==> src/rtl/pipe_ctrl_pkg.sv <==
// Shared types for the pipeline stall/flush controller.
package pipe_ctrl_pkg;

  typedef enum logic {
    StRun    = 1'b0,
    StMcBusy = 1'b1
  } ctrl_state_t;

  // Per-stage-register control: keep contents, or load a nop.
  typedef struct packed {
    logic hold;
    logic bubble;
  } stage_ctrl_t;

endpackage

==> src/rtl/load_use_detect.sv <==
// Flags a load in EX whose destination is read by the instruction in ID.
module load_use_detect #(
  parameter int unsigned REG_COUNT = 32
) (
  input  logic [$clog2(REG_COUNT)-1:0] rs1_addr,
  input  logic [$clog2(REG_COUNT)-1:0] rs2_addr,
  input  logic                         uses_rs1,
  input  logic                         uses_rs2,
  input  logic                         mem_read,
  input  logic [$clog2(REG_COUNT)-1:0] rd_addr,
  output logic                         hazard
);

  logic rd_nonzero;
  logic rs1_hit;
  logic rs2_hit;

  // x0 is hardwired to zero, so a load into it never creates a dependency.
  assign rd_nonzero = |rd_addr;
  assign rs1_hit    = uses_rs1 & (rs1_addr == rd_addr);
  assign rs2_hit    = uses_rs2 & (rs2_addr == rd_addr);
  assign hazard     = mem_read & rd_nonzero & (rs1_hit | rs2_hit);

endmodule

==> src/rtl/pipeline_hazard_ctrl.sv <==
// Central stall/flush controller for the five-stage pipeline, with a multi-cycle
// EX handshake, data-memory freeze, MC timeout detection and hazard counters.
module pipeline_hazard_ctrl
  import pipe_ctrl_pkg::*;
#(
  parameter int unsigned REG_COUNT  = 32,
  parameter int unsigned CNT_WIDTH  = 32,
  parameter int unsigned MC_TIMEOUT = 64
) (
  input  logic                         clk,
  input  logic                         rst,
  input  logic [$clog2(REG_COUNT)-1:0] id_rs1_addr,
  input  logic [$clog2(REG_COUNT)-1:0] id_rs2_addr,
  input  logic                         id_uses_rs1,
  input  logic                         id_uses_rs2,
  input  logic                         ex_mem_read,
  input  logic [$clog2(REG_COUNT)-1:0] ex_rd_addr,
  input  logic                         ex_branch_taken,
  input  logic                         ex_mc_op,
  input  logic                         mc_done,
  input  logic                         mem_req,
  input  logic                         mem_ready,
  output logic                         pc_hold,
  output logic                         pc_redirect,
  output logic                         if_id_hold,
  output logic                         if_id_flush,
  output logic                         id_ex_hold,
  output logic                         id_ex_bubble,
  output logic                         ex_mem_hold,
  output logic                         ex_mem_bubble,
  output logic                         mem_wb_bubble,
  output logic                         mc_start,
  output logic                         mc_error,
  output logic [CNT_WIDTH-1:0]         stall_cnt,
  output logic [CNT_WIDTH-1:0]         flush_cnt
);

  localparam int unsigned TW = $clog2(MC_TIMEOUT + 1);

  ctrl_state_t    state_q, state_d;
  logic           done_pend_q, done_pend_d;
  logic [TW-1:0]  to_cnt_q;
  logic           mc_error_q;
  logic [CNT_WIDTH-1:0] stall_cnt_q;
  logic [CNT_WIDTH-1:0] flush_cnt_q;

  logic        freeze;
  logic        load_use;
  stage_ctrl_t if_id_ctrl;
  stage_ctrl_t id_ex_ctrl;
  stage_ctrl_t ex_mem_ctrl;

  load_use_detect #(
    .REG_COUNT (REG_COUNT)
  ) u_load_use_detect (
    .rs1_addr (id_rs1_addr),
    .rs2_addr (id_rs2_addr),
    .uses_rs1 (id_uses_rs1),
    .uses_rs2 (id_uses_rs2),
    .mem_read (ex_mem_read),
    .rd_addr  (ex_rd_addr),
    .hazard   (load_use)
  );

  assign freeze = mem_req & ~mem_ready;

  always_comb begin
    state_d       = state_q;
    done_pend_d   = done_pend_q;
    pc_hold       = 1'b0;
    pc_redirect   = 1'b0;
    mc_start      = 1'b0;
    mem_wb_bubble = 1'b0;
    if_id_ctrl    = '0;
    id_ex_ctrl    = '0;
    ex_mem_ctrl   = '0;

    unique case (state_q)
      StRun: begin
        if (!freeze) begin
          if (ex_branch_taken) begin
            pc_redirect       = 1'b1;
            if_id_ctrl.bubble = 1'b1;
            id_ex_ctrl.bubble = 1'b1;
          end else if (ex_mc_op) begin
            mc_start           = 1'b1;
            pc_hold            = 1'b1;
            if_id_ctrl.hold    = 1'b1;
            id_ex_ctrl.hold    = 1'b1;
            ex_mem_ctrl.bubble = 1'b1;
            state_d            = StMcBusy;
          end else if (load_use) begin
            pc_hold           = 1'b1;
            if_id_ctrl.hold   = 1'b1;
            id_ex_ctrl.bubble = 1'b1;
          end
        end
      end
      StMcBusy: begin
        pc_hold         = 1'b1;
        if_id_ctrl.hold = 1'b1;
        id_ex_ctrl.hold = 1'b1;
        if (!freeze) begin
          // Exit cycle: EX/MEM neither held nor bubbled, so it captures the result.
          if (mc_done || done_pend_q) begin
            state_d     = StRun;
            done_pend_d = 1'b0;
          end else begin
            ex_mem_ctrl.bubble = 1'b1;
          end
        end else if (mc_done) begin
          done_pend_d = 1'b1;
        end
      end
      default: state_d = StRun;
    endcase

    // Memory wait overrides everything above.
    if (freeze) begin
      pc_hold          = 1'b1;
      if_id_ctrl.hold  = 1'b1;
      id_ex_ctrl.hold  = 1'b1;
      ex_mem_ctrl.hold = 1'b1;
      mem_wb_bubble    = 1'b1;
    end
  end

  assign if_id_hold    = if_id_ctrl.hold;
  assign if_id_flush   = if_id_ctrl.bubble;
  assign id_ex_hold    = id_ex_ctrl.hold;
  assign id_ex_bubble  = id_ex_ctrl.bubble;
  assign ex_mem_hold   = ex_mem_ctrl.hold;
  assign ex_mem_bubble = ex_mem_ctrl.bubble;
  assign mc_error      = mc_error_q;
  assign stall_cnt     = stall_cnt_q;
  assign flush_cnt     = flush_cnt_q;

  always_ff @(posedge clk or posedge rst) begin
    if (rst) begin
      state_q     <= StRun;
      done_pend_q <= 1'b0;
      to_cnt_q    <= '0;
      mc_error_q  <= 1'b0;
      stall_cnt_q <= '0;
      flush_cnt_q <= '0;
    end else begin
      state_q     <= state_d;
      done_pend_q <= done_pend_d;
      if (state_q == StMcBusy) begin
        // Saturate so a long wait never wraps back below the limit.
        if (to_cnt_q != TW'(MC_TIMEOUT)) begin
          to_cnt_q <= to_cnt_q + TW'(1);
        end
        if (to_cnt_q == TW'(MC_TIMEOUT - 1)) begin
          mc_error_q <= 1'b1;
        end
      end else begin
        to_cnt_q <= '0;
      end
      if (pc_hold) begin
        stall_cnt_q <= stall_cnt_q + CNT_WIDTH'(1);
      end
      if (pc_redirect) begin
        flush_cnt_q <= flush_cnt_q + CNT_WIDTH'(1);
      end
    end
  end

endmodule

==> config.mk <==
export PLATFORM = ihp-sg13g2
export DESIGN_NAME = pipeline_hazard_ctrl
export DESIGN_NICKNAME = d
export VERILOG_FILES = /design/src/rtl/pipe_ctrl_pkg.sv /design/src/rtl/load_use_detect.sv /design/src/rtl/pipeline_hazard_ctrl.sv
export SDC_FILE = /design/constraint.sdc
export NUM_CORES = 1
export LEC_CHECK = 0
export ABC_AREA = 1
export BUFFER_PORTS_ARGS = -buffer_cell sg13g2_buf_1
export CAP_MARGIN = 20
export CORE_ASPECT_RATIO = 0.6
export CORE_MARGIN = 24
export CORE_UTILIZATION = 55
export CTS_BUF_LIST = sg13g2_buf_8
export DETAILED_ROUTE_END_ITERATION = 10
export GPL_ROUTABILITY_DRIVEN = 0
export MAX_ROUTING_LAYER = Metal4
export PLACE_DENSITY = 0.84
export SETUP_SLACK_MARGIN = 0.2
export SLEW_MARGIN = 0
export SYNTH_ARGS = -nofsm -noshare
export SYNTH_HDL_FRONTEND = slang
export SYNTH_SLANG_ARGS = --single-unit
==> constraint.sdc <==
create_clock -name clk -period 2.82 [get_ports clk]
set_clock_uncertainty 0.2 [all_clocks]
set_input_delay 0 -clock clk [delete_from_list [all_inputs] [get_ports clk]]
set_output_delay 0 -clock clk [all_outputs]
set_load 0.005 [all_outputs]
# [After elaboration in Yosys (flattened, before gate mapping)]
# Cells that the tools add are included.
[op_classes] addsub=3 n_eq_ne=6 muxes=33 n_bitwise=8 n_reduce_logical=5
[op_table] operator="$add 32x1->32 const B" n=2
[op_table] operator="$mux 1" n=24
[op_table] operator="$mux 7" n=2
[op_table] operator="$eq 5x5->1" n=2
[op_table] operator="$pmux 1 s2" n=5
[op_table] operator="$add 7x1->7 const B" n=1
[op_table] operator="$eq 7x6->1 const B" n=1
[op_table] operator="$ne 7x7->1 const B" n=1
[op_table] operator="$and 1x1->1" n=5
[op_table] operator="$reduce_or 5->1" n=1
[op_table] operator="$mux 2" n=2
[op_table] operator="$reduce_and 3->1" n=1
[op_table] operator="$ne 2x1->1 const B" n=1
[op_table] operator="$ne 2x2->1 const B" n=1
[op_table] operator="$not 1->1" n=2
[op_table] operator="$reduce_and 2->1" n=1
[op_table] operator="$reduce_bool 2->1" n=1
[op_table] operator="$logic_or 1x1->1" n=1
[op_table] operator="$or 1x1->1" n=1
[totals] register_bits=74 inputBits=25 output_inout_bits=75

# [Logic depth before layout (Yosys ltp)]
# Gate-level depths: netlist of run 1.
[depth] ltp_word=10 depth_mapped=13 mapped_depth_nobuf=13

# [By module]
# A second synthesis of run 1 with hierarchy kept.
[hier_totals] hier_cells=350 area_unflattened_um2=6248.7
[by_module_without_submodules] mod="pipeline_hazard_ctrl" n_inst=1 cells_each=318 area_each_um2=5947.5
[by_module_without_submodules] mod="load_use_detect" n_inst=1 cells_each=32 area_each_um2=301.2

# [Worst setup path after synthesis of run 1]
# No wires, ideal clock.
[synth_timing] path_type="flip-flop to flip-flop" from="reg flush_cnt_q[3] (netlist: flush_cnt[3])" to="reg flush_cnt_q[31] (netlist: flush_cnt[31])" t_arrival_ps=1278 required_time_ps=2497 slack_ps=1219 path_stages_with_launch=10 synth_period_minus_slack_ps=1601 cell_sequence="dfrbpq_1 -> inv_1 -> nor3_1 -> nand2_1 -> nor2_2 -> nand4_1 -> nor3_2 -> nand3_1 -> nor3_2 -> xor2_1"
[synth_via] elab_chain_len=1
[synth_lines] element="start, declared" line_no="pipeline_hazard_ctrl.sv:45" text="logic [CNT_WIDTH-1:0] flush_cnt_q;"
[synth_lines] element="start signal, assigned" line_no="pipeline_hazard_ctrl.sv:164" text="flush_cnt_q <= flush_cnt_q + CNT_WIDTH'(1);"
[synth_lines] element="$add 32x1->32" line_no="pipeline_hazard_ctrl.sv:164"
# Every way passes these cells.
# A chain may end at the register's enable or synchronous reset.

# [Final worst setup path of run 1]
[layout_timing] from="in mem_req" to="reg flush_cnt_q[31] (netlist: flush_cnt[31])"
[layout_via] elab_chain_len=3
[layout_lines] element="start, declared" line_no="pipeline_hazard_ctrl.sv:21" text="input logic mem_req,"
[layout_lines] element="$and 1x1->1" line_no="pipeline_hazard_ctrl.sv:65" text="assign freeze = mem_req & ~mem_ready;"
[layout_lines] element="$mux 1" line_no="pipeline_hazard_ctrl.sv:80" text="if (!freeze) begin"
[layout_lines] element="$mux 1" line_no="pipeline_hazard_ctrl.sv:78" text="unique case (state_q)"
# Every way passes these cells.

==> run_results.csv, run 1 <==
group,metric,value,unit
routing,routedWlPerCell,24.60,um
clock_network,cts_made_buffers,17,
power_and_ir_drop,swShare,19.31,%
synth,syn_inst,366,
synth,yosysWarnings,1,
routing,top_routing_layer_in_use,"Metal4",
sta,whs,67.30,ps
power_and_ir_drop,power.leakage,249.8,nW
setup_path,path_class,"in -> reg",
synth,synth-seq-area-share,57.68,%
power_and_ir_drop,power.share.sequential,61.5,%
sta,final.setup.worst_slack,546.5,ps
sta,setup_repair_after_global_routing_missed_its_margin,"false",
setup_path,crit_path_top_delay_cell,"dlygate4sd3_1",
synth,syn_area,0.006285,sq mm
synth,yosys_top_cell_by_area,"dfrbpq_1",
floorplan,nWellTaps,0,
synth,seq_cells_post_synth,74,
cells_and_area,final_nets,527,
floorplan,start_util,57.47,%
hold_path,min_delay_path_depth,1,
floorplan,floorplan.core_area,0.01094,sq mm
grt,grt.total_usage,9.741,%
sta,drv_fanout,1,
power_and_ir_drop,combinationalPowerShare,11.4,%
synth,post_synth.cell_area_avg,17.17,sq um
routing,drt_first_iter_violations,146,
routing,vias_per_cell,5.502,
cells_and_area,antenna_cells_inserted,0,
cells_and_area,instances_no_fill,506,
sta,finalHoldViolCount,0,
grt,global_route_wire_length_before_repair,19540,um
grt,grt_pass1_vias,3033,
setup_path,critical_path_peak_fanout,6,
clock_network,ctsResizeCount,0,
setup_path,r2r_setup_slack,970,ps
synth,synth_area_leaders,"dfrbpq_1 (58%), xnor2_1 (9.5%), nand2_1 (5.1%)",
cells_and_area,area_delta_synth_final,21.71,%
power_and_ir_drop,irDropWorstVdd,0.008578,V
floorplan,ios,100,
place,placement.setup.worst_slack,978.0,ps
power_and_ir_drop,p_total,2.670,mW
cells_and_area,layout.filler_cells,510,
setup_path,timing.rr.end,"flush_cnt[31]$_DFFE_PP0P_",
setup_path,number_of_buffer_and_inverter_stages_on_the_critical_path,4,
setup_path,critical-path-max-stage-delay,410,ps
sta,report.final.setup_viol,0,
sta,post-route-period-util,80.62,%
grt,antenna_found_initial,0,
floorplan,dieHeight,130.8,um
sta,tns,0,ps
floorplan,die_w,186.0,um
power_and_ir_drop,pwr-share-clk,27.1,%
clock_network,tritoncts_num_sinks,74,
status,run_status,"complete, but fails checks",
sta,maxClockFrequency,439.9,MHz
routing,first_pass_iters,4,
cells_and_area,fraction_of_final_layout_cells_sized_beyond_drive_strength_1,4.743,%
status,failed_checks,"fanout limit",
grt,grt-ovfl-total,0,
setup_path,cp_delay_by_family_top,"simple AND/OR/NAND/NOR gates",
power_and_ir_drop,switching_power,0.5156,mW
sta,finalMaxSlewViolations,0,
routing,detail_route.wirelength.metal2,6833,um
floorplan,design.die.area,0.02433,sq mm
setup_path,critical_path.endpoint_type,"flop",
routing,antenna_left,0,
routing,routed-via-count,2784,
sta,max_slew.worst_pin.slew,296.5,ps
floorplan,row_count,21,
setup_path,worst_setup_path_startpoint,"mem_req",
hold_path,hold_end,"to_cnt_q[0]$_DFFE_PP0P_",
clock_network,clock_tree.root_cell,"buf_8",
clock_network,cts-htree-levels,4,
clock_network,cts.clk_slew.worst_paths,30,ps
setup_path,worstPathArrival,2170,ps
routing,routed-wl-metal3,5386,um
place,dp_cells,474,
setup_path,crit_path_cell_chain,"dlygate4sd3_1 -> buf_1 -> nand2b_2 -> dlygate4sd3_1 -> inv_4 -> nor2_2 -> nand2_2 -> nor2_2 -> nand4_1 -> nor3_2 -> nand3_1 -> nor3_2 -> xor2_1",
routing,metal4_layer_wire_length_in_the_routed_design,228,um
hold_path,hold_path.startpoint,"to_cnt_q[0]$_DFFE_PP0P_",
hold_path,hold_path.class,"reg -> reg",
synth,synth.top_cell.area_share,57.68,%
setup_path,regToRegStartpoint,"flush_cnt[3]$_DFFE_PP0P_",
power_and_ir_drop,cellInternalPower,2.154,mW
clock_network,clock_tree.buffer_depth,2,
synth,synth_fp_nets,391,
routing,drt_wl_total,12450,um
setup_path,critPathLaunchType,"primary input",
flow_run,max_cap_viol_count,0,
sta,relSlewSlack,88.17,%
routing,remaining_drc_errors,0,
clock_network,tritoncts,"built",
sta,layout_min_cycle_time,2273,ps
synth,synth.distinct_cells,24,
place,port_buffers,99,
setup_path,worst-r2r-cell-count,9,
power_and_ir_drop,p_per_area,349.0,mW/mm^2
grt,grt_max_degree,17,
setup_path,worstPathRequired,2720,ps
clock_network,clkLatencyLatePin,220,ps
place,post-dp-hpwl,10040,um
power by group through the flow:
stage / combinational (mW) / clock, mW / sequential (mW)
final: 0.305 / 0.723 / 1.64
after global routing: 0.349 / 0.772 / 1.66
after CTS: 0.313 / 0.735 / 1.64
after detailed placement: 0.295 / 0 / 1.65
after global placement: 0.284 / 0 / 1.65
after floorplan: 0.160 / 0 / 1.65
flip-flops by register name, summed over array words and instances (netlist names):
| name | count |
|---|---|
| done_pend_q | 1 |
| flush_cnt | 32 |
| mc_error | 1 |
| stall_cnt | 32 |
| state_q | 1 |
| to_cnt_q | 7 |
cell usage after synthesis:
cell,instances
dfrbpq_1,74
inv_1,52
nand2_1,44
xnor2_1,41
nor2_1,34
nand3_1,25
a21oi_1,18
nor2b_1,13
nor3_1,13
xor2_1,12
o21ai_1,7
buf_1,5
nand2b_1,5
nand4_1,4
nor4_1,4
and2_1,3
and3_1,3
nor2_2,2
nor3_2,2
and4_1,1
inv_4,1
nand2_2,1
nand2b_2,1
nand3b_1,1
worst max-delay path by stage:
stage	slack (ps)	cells after the start	to
after CTS	580	13	flush_cnt[31]$_DFFE_PP0P_
after floorplan	1120	1	done_pend_q$_DFFE_PP0P_
after detailed placement	980	9	flush_cnt[31]$_DFFE_PP0P_
final	550	13	flush_cnt[31]$_DFFE_PP0P_
after global routing	380	13	flush_cnt[31]$_DFFE_PP0P_
after global placement	1050	9	flush_cnt[31]$_DFFE_PP0P_
kinds of logic after synthesis:
logic type,Yosys count,share of synthesized area [%]
buffers and inverters,58,5.254
XOR/XNOR,53,12.24
flip-flops,74,57.68
AND/OR/NAND/NOR,156,21.22
AO/OA/AOI/OAI,25,3.609
layout by cell type (no fill, tap or decap), types with 12 or more instances in the layout:
| cell | netlist | routed |
|---|---|---|
| nor2_1 | 34 | 34 |
| a21oi_1 | 18 | 18 |
| nand3_1 | 25 | 25 |
| nor3_1 | 13 | 13 |
| xnor2_1 | 41 | 41 |
| buf_1 | 5 | 113 |
| buf_8 | 0 | 17 |
| dfrbpq_1 | 74 | 74 |
| nor2b_1 | 13 | 13 |
| nand2_1 | 44 | 44 |
| xor2_1 | 12 | 12 |
| inv_1 | 52 | 58 |
stage by stage:
| step | cell area, sq um | util, % |
|---|---|---|
| finish | 7650 | 69.95 |
| global route | 7650 | 69.95 |
| detailed placement | 7069 | 64.64 |
| CTS | 7650 | 69.95 |
| global placement | 7069 | 64.64 |
| floorplan | 6285 | - |
repair_timing:
action	in CTS	in global routing
hold buffers	9	0
endpoints found under the setup margin	0	0
setup buffers	0	0
hold endpoints to repair	14	0
layer usage:
| layer | track usage, % | vias to the layer above |
|---|---|---|
| Metal2 | 17.66 | 1245 |
| Metal5 | - | - |
| Metal3 | 11.19 | 45 |
| Metal1 | - | 1494 |
| Metal4 | 0 | 0 |
area by class of cell:
cell class	instances	area, sq um	share of cell area (%)
Multi-Input combinational cell	234	2330	30.46
Inverter	53	293.9	3.843
Clock inverter	6	32.66	0.4269
Clock buffer	17	401.0	5.242
Timing Repair Buffer	122	967.1	12.64
Sequential cell	74	3625	47.39
No activity file was read; power rests on OpenSTA's default activity.
==> inputs of run 2 (changes only) <==
--- a/config.mk
+++ b/config.mk
@@ -10,12 +10,12 @@
 export CAP_MARGIN = 20
 export CORE_ASPECT_RATIO = 0.6
 export CORE_MARGIN = 24
-export CORE_UTILIZATION = 55
+export CORE_UTILIZATION = 49
 export CTS_BUF_LIST = sg13g2_buf_8
 export DETAILED_ROUTE_END_ITERATION = 10
 export GPL_ROUTABILITY_DRIVEN = 0
 export MAX_ROUTING_LAYER = Metal4
-export PLACE_DENSITY = 0.84
+export PLACE_DENSITY = 0.79
 export SETUP_SLACK_MARGIN = 0.2
 export SLEW_MARGIN = 0
 export SYNTH_ARGS = -nofsm -noshare
==> constraint.sdc (replaced) <==
create_clock -name clk -period 1.94 [get_ports clk]
set_clock_uncertainty 0.2 [all_clocks]
set_input_delay 0 -clock clk [delete_from_list [all_inputs] [get_ports clk]]
set_output_delay 0 -clock clk [all_outputs]
set_load 0.005 [all_outputs]
==> run 2 against run 1 <==
Against the previous run:
- register-to-register slack lost 750 ps
- sequential cell count is the same
- final cell count grew 4.3%
- highest routed layer unchanged
- worst setup slack lost 330 ps
- global-route usage shrank 0.37 points
- the flow still finishes with violations (fanout limit)
- critical path depth shrank 4
- wire length grew 4.8%
- first-iteration DRC count grew 27%
- sequential power grew 46%
- cell area grew 3.5%
- count of clock-buffer cells in the layout is the same
==> run_results.csv, run 2 (synthesized netlist as in run 1, its figures left out) <==
group,metric,value,unit
routing,routed-via-count,2893,
setup_path,cp_delay_by_family_top,"simple AND/OR/NAND/NOR gates",
clock_network,cts_made_buffers,17,
routing,metal4_layer_wire_length_in_the_routed_design,152,um
sta,final.setup.worst_slack,217.2,ps
cells_and_area,instances_no_fill,528,
setup_path,worst_setup_path_startpoint,"stall_cnt[7]$_DFFE_PP0P_",
setup_path,critical_path_peak_fanout,4,
routing,detail_route.wirelength.metal2,7097,um
sta,post-route-period-util,88.80,%
power_and_ir_drop,switching_power,0.7796,mW
clock_network,cts.clk_slew.worst_paths,30,ps
setup_path,path_class,"reg -> reg",
grt,grt.total_usage,9.372,%
cells_and_area,most-common-layout-cells,"buf_1 (133), dfrbpq_1 (69), inv_1 (55)",
status,run_status,"complete, but fails checks",
grt,grt-ovfl-total,0,
sta,max_slew.worst_pin.slew,229.1,ps
cells_and_area,area_delta_synth_final,26.01,%
power_and_ir_drop,swShare,19.80,%
floorplan,ios,100,
setup_path,crit_path_top_delay_cell,"dfrbpq_1",
cells_and_area,final_nets,549,
setup_path,critical_path.endpoint_type,"flop",
setup_path,critPathLaunchType,"flop",
power_and_ir_drop,power.leakage,310.3,nW
setup_path,regToRegStartpoint,"stall_cnt[7]$_DFFE_PP0P_",
place,placement.setup.worst_slack,111.0,ps
clock_network,clkLatencyLatePin,230,ps
routing,vias_per_cell,5.479,
cells_and_area,mostFrequentLayoutCell,"buf_1",
grt,global_route_wire_length_before_repair,19730,um
routing,routed-wl-metal3,5793,um
routing,drt_first_iter_violations,185,
sta,report.final.setup_viol,0,
place,post-dp-hpwl,9857,um
setup_path,cp_common_cell,"nand4_1",
floorplan,start_util,51.79,%
floorplan,row_count,22,
routing,antenna_left,0,
sta,setup_repair_after_global_routing_missed_its_margin,"false",
floorplan,die_w,194.2,um
flow_run,max_cap_viol_count,0,
floorplan,dieHeight,135.7,um
grt,antenna_found_initial,0,
power_and_ir_drop,p_per_area,497.2,mW/mm^2
floorplan,design.die.area,0.02636,sq mm
cells_and_area,antenna_cells_inserted,0,
power_and_ir_drop,pwr-share-clk,26.8,%
power_and_ir_drop,p_total,3.938,mW
power_and_ir_drop,combinationalPowerShare,12.2,%
place,dp_cells,475,
clock_network,tritoncts,"built",
cells_and_area,final_core_utilization,65.27,%
setup_path,crit_path_cell_chain,"inv_1 -> nor4_2 -> nand4_1 -> buf_2 -> nor3_2 -> nand4_1 -> buf_1 -> o21ai_1 -> nor2b_1",
setup_path,r2r_setup_slack,220,ps
clock_network,cts-htree-levels,4,
place,postPlaceCellArea,0.007076,sq mm
power_and_ir_drop,cellInternalPower,3.158,mW
setup_path,worstPathArrival,1630,ps
hold_path,hold_path.class,"in -> reg",
setup_path,number_of_buffer_and_inverter_stages_on_the_critical_path,3,
cells_and_area,final_cell_area,0.007920,sq mm
grt,grt_max_degree,17,
power_and_ir_drop,irDropWorstVdd,0.008930,V
setup_path,critical-path-max-stage-delay,230,ps
clock_network,clock_tree.buffer_depth,2,
clock_network,clock_tree.root_cell,"buf_8",
grt,grt_pass1_vias,3013,
cells_and_area,layout.filler_cells,596,
routing,routedWlPerCell,24.70,um
sta,tns,0,ps
sta,layout_min_cycle_time,1723,ps
status,failed_checks,"fanout limit",
power_and_ir_drop,power.share.sequential,61.0,%
place,port_buffers,99,
floorplan,floorplan.core_area,0.01213,sq mm
routing,remaining_drc_errors,0,
sta,drv_fanout,1,
sta,maxClockFrequency,580.5,MHz
sta,whs,21.78,ps
routing,first_pass_iters,4,
sta,relSlewSlack,90.86,%
clock_network,tritoncts_num_sinks,74,
cells_and_area,fraction_of_final_layout_cells_sized_beyond_drive_strength_1,9.091,%
routing,drt_wl_total,13040,um
sta,finalHoldViolCount,0,
floorplan,nWellTaps,0,
sta,finalMaxSlewViolations,0,
setup_path,worstPathRequired,1850,ps
hold_path,hold_path.startpoint,"mem_req",
==> run 2: cell count changes in the layout (fill, tap and decap cells not counted), sizes merged <==
cell	delta
buf	+22
==> run 2: repair_timing <==
item                       in CTS  in global routing
pin swaps                       5                 17
gates resized for setup         1                 21
setup buffers                   8                 13
setup endpoints to repair       9                 20
hold buffers                    9                  0
hold endpoints to repair       15                  0
==> run 2: worst register-to-register path, stage delays in order (launching register included) <==
cell and delay, ps:
dfrbpq_1 230, inv_1 80, nor4_2 170, nand4_1 150, buf_2 120, nor3_2 130, nand4_1 200, buf_1 120
o21ai_1 90, nor2b_1 100
==> run 2: metal layers <==
metal,part of all wire [%],GRT usage [%],up-vias
Metal5,0,-,-
Metal1,-,-,1539
Metal2,54,16.95,1312
Metal4,1.2,0,0
Metal3,44,10.76,42
==> run 2: power by group through the flow <==
stage | clock network (mW) | registers, mW | logic [mW]
2_1_floorplan | 0 | 2.39 | 0.233
3_3_place_gp | 0 | 2.39 | 0.417
5_1_grt | 1.14 | 2.42 | 0.550
3_5_place_dp | 0 | 2.40 | 0.425
4_1_cts | 1.07 | 2.39 | 0.456
6_report | 1.05 | 2.40 | 0.481
==> run 2: final cells by class <==
type | instances | area [sq um] | area share [%]
sequential | 74 | 3634 | 45.89
multi-input combinational | 234 | 2417 | 30.52
inverter | 53 | 299.4 | 3.780
timing repair buffer | 144 | 1136 | 14.34
clock buffer | 17 | 401.0 | 5.063
clock inverter | 6 | 32.66 | 0.4124
==> run 2: path summary, 6_finish.rpt <==
check | endpoint | depth (start not counted)
max | stall_cnt[30]$_DFFE_PP0P_ | 9
min | flush_cnt[1]$_DFFE_PP0P_ | 7
max reg2reg | stall_cnt[30]$_DFFE_PP0P_ | 9
min reg2reg | flush_cnt[31]$_DFFE_PP0P_ | 1
max in group asynchronous | to_cnt_q[3]$_DFFE_PP0P_ | 5
min in group asynchronous | flush_cnt[25]$_DFFE_PP0P_ | 3
==> inputs of run 3 (changes only) <==
--- a/config.mk
+++ b/config.mk
@@ -7,15 +7,14 @@
 export LEC_CHECK = 0
 export ABC_AREA = 1
 export BUFFER_PORTS_ARGS = -buffer_cell sg13g2_buf_1
-export CAP_MARGIN = 20
+export CAP_MARGIN = 10
 export CORE_ASPECT_RATIO = 0.6
 export CORE_MARGIN = 24
-export CORE_UTILIZATION = 49
-export CTS_BUF_LIST = sg13g2_buf_8
+export CORE_UTILIZATION = 48
 export DETAILED_ROUTE_END_ITERATION = 10
 export GPL_ROUTABILITY_DRIVEN = 0
 export MAX_ROUTING_LAYER = Metal4
-export PLACE_DENSITY = 0.79
+export PLACE_DENSITY = 0.78
 export SETUP_SLACK_MARGIN = 0.2
 export SLEW_MARGIN = 0
 export SYNTH_ARGS = -nofsm -noshare
==> run 3 against run 2 <==
Against the previous run:
- the run still ends with fanout limit unresolved
- combinational power is 3% higher
- count of clock-buffer cells in the layout stayed put
- global-route usage shrank 0.16 points
- non-clock buffer count increased by 13
- sequential share of layout area shrank 2.5 points
- sequential power is essentially flat
- worst setup slack better by 60 ps
- sequential cell count unchanged
- highest routed layer unchanged
==> run_results.csv, run 3 (synthesized netlist as in run 1, its figures left out) <==
group,metric,value,unit
clock_network,tritoncts,"built",
status,run_status,"complete, but fails checks",
grt,grt_max_degree,17,
setup_path,crit_path_top_delay_cell,"dfrbpq_1",
place,dp_cells,479,
routing,metal4_layer_wire_length_in_the_routed_design,170,um
sta,maxClockFrequency,601.4,MHz
grt,grt.metal2_usage,15.91,%
setup_path,path_class,"reg -> reg",
floorplan,die_w,195.7,um
floorplan,start_util,51.29,%
clock_network,clkLatencyLatePin,290,ps
sta,finalHoldViolCount,0,
routing,routed-via-count,2927,
grt,top_usage_layer,"Metal2",
floorplan,floorplan.core_area,0.01225,sq mm
cells_and_area,final_nets,562,
power_and_ir_drop,power.leakage,298.0,nW
cells_and_area,fraction_of_final_layout_cells_sized_beyond_drive_strength_1,13.31,%
floorplan,nWellTaps,0,
setup_path,cp_delay_by_family_top,"simple AND/OR/NAND/NOR gates",
grt,grt-ovfl-total,0,
routing,detail_route.wirelength.metal2,7245,um
cells_and_area,mostFrequentLayoutCell,"buf_1",
clock_network,tritoncts_num_sinks,74,
sta,tns,0,ps
clock_network,cts_made_buffers,17,
cells_and_area,antenna_cells_inserted,0,
grt,antenna_found_initial,0,
sta,layout_min_cycle_time,1663,ps
routing,routed-wl-metal3,5891,um
cells_and_area,area_delta_synth_final,34.01,%
grt,routing_usage_on_metal3,11.06,%
floorplan,design.die.area,0.02674,sq mm
clock_network,cts.clk_slew.worst_paths,30,ps
routing,vias_per_cell,5.410,
sta,setup_repair_after_global_routing_missed_its_margin,"true",
sta,max_slew.worst_pin.slew,247.6,ps
setup_path,critPathLaunchType,"flop",
place,post-dp-hpwl,10130,um
power_and_ir_drop,irDropWorstVdd,0.008298,V
flow_run,max_cap_viol_count,0,
setup_path,worstPathRequired,1910,ps
place,port_buffers,99,
setup_path,worstPathArrival,1640,ps
cells_and_area,instances_no_fill,541,
clock_network,cts-htree-levels,4,
grt,grt_pass1_vias,3092,
routing,antenna_left,0,
grt,grt.total_usage,9.214,%
setup_path,critical_path.endpoint_type,"flop",
floorplan,row_count,22,
hold_path,hold_path.class,"in -> reg",
sta,finalMaxSlewViolations,0,
cells_and_area,most-common-layout-cells,"buf_1 (142), dfrbpq_1 (57), inv_1 (52)",
setup_path,critical_path_peak_fanout,3,
routing,drt_wl_total,13310,um
power_and_ir_drop,p_per_area,552.8,mW/mm^2
routing,drt_first_iter_violations,106,
grt,global_route_wire_length_before_repair,19740,um
clock_network,clock_tree.root_cell,"buf_8",
grt,grt.metal4_usage,0,%
routing,first_pass_iters,4,
setup_path,critical-path-max-stage-delay,210,ps
status,failed_checks,"fanout limit",
sta,relSlewSlack,90.12,%
sta,drv_fanout,1,
setup_path,number_of_buffer_and_inverter_stages_on_the_critical_path,3,
setup_path,crit_path_cell_chain,"inv_1 -> nor4_2 -> nand4_1 -> buf_2 -> nor3_2 -> nand4_1 -> buf_2 -> o21ai_1 -> nor2b_1",
clock_network,clock_tree.buffer_depth,2,
sta,report.final.setup_viol,0,
routing,routedWlPerCell,24.60,um
sta,post-route-period-util,85.71,%
floorplan,dieHeight,136.6,um
floorplan,ios,100,
routing,remaining_drc_errors,0,
==> run 3: changes by cell type in the layout (fill, tap and decap cells not counted), moves of 3 or more <==
cell,delta
dfrbpq_1,-12
dfrbpq_2,+12
nand2_1,-4
nor2_2,+3
buf_1,+9
inv_1,-3
buf_2,+3
buf_8,-16
nand2_2,+4
buf_16,+16
nor2_1,-3
==> run 3: per-stage QoR <==
| stage | instance area [sq um] | worst slack (ps) | power [mW] | utilization [%] | hold slack, ps |
|---|---|---|---|---|---|
| 4_1_cts | 8078 | 207.9 | 4.621 | 65.92 | 22.62 |
| 3_5_place_dp | 7107 | 156.2 | 2.826 | 58.00 | 4.161 |
| 5_1_grt | 8422 | 173.7 | 4.828 | 68.73 | 83.31 |
| 6_report | 8422 | 277.2 | 4.656 | 68.73 | 40.91 |
| 2_1_floorplan | 6285 | 244.3 | 2.627 | - | -131.5 |
| 3_3_place_gp | 7107 | 231.5 | 2.812 | 58.00 | -0.5893 |
==> run 3: final cells by class <==
| type | instances | area (sq um) |
|---|---|---|
| Clock buffer | 17 | 749.3 |
| Clock inverter | 6 | 32.66 |
| Fill cell | 583 | 3832 |
| Inverter | 53 | 308.4 |
| Multi-Input combinational cell | 234 | 2435 |
| Sequential cell | 74 | 3656 |
| Timing Repair Buffer | 157 | 1241 |
==> run 3: routing by layer <==
layer,share of wire (%),vias to the layer above
Metal5,0,-
Metal4,1.3,0
Metal3,44,25
Metal2,54,1339
Metal1,-,1563
==> run 3: timing repair <==
action                                 in CTS  in global routing
setup endpoints to repair                   5                 17
hold buffers                               10                  0
cloned                                      0                  0
pin swaps                                   2                 22
setup buffers                               3                 26
gates resized for setup                     1                 46
endpoints found under the hold margin      25                  0
==> run 3: tightest hold or removal path, stage by stage <==
cell and delay, ps:
buf_1 60, nand2_1 40, nor2_1 40, nand3_1 40, nand2_1 60, nand3_1 60, a21oi_1 130, xnor2_1 70
==> run 3: where the power goes <==
part | internal (mW) | switching [mW] | total (mW)
Sequential | 2.31 | 0.107 | 2.41
Combinational | 0.230 | 0.266 | 0.497
Clock | 1.24 | 0.503 | 1.74
==> run 3: path summary, 6_finish.rpt <==
path,depth (start not counted),startpoint,end,slack [ps]
min in group asynchronous,3,rst,flush_cnt[25]$_DFFE_PP0P_,210
hold / removal,8,id_uses_rs1,stall_cnt[9]$_DFFE_PP0P_,40
setup reg to reg,9,stall_cnt[8]$_DFFE_PP0P_,stall_cnt[30]$_DFFE_PP0P_,280
hold reg to reg,1,flush_cnt[31]$_DFFE_PP0P_,flush_cnt[31]$_DFFE_PP0P_,70
setup / recovery,9,stall_cnt[8]$_DFFE_PP0P_,stall_cnt[30]$_DFFE_PP0P_,280
max in group asynchronous,6,rst,stall_cnt[0]$_DFFE_PP0P_,780
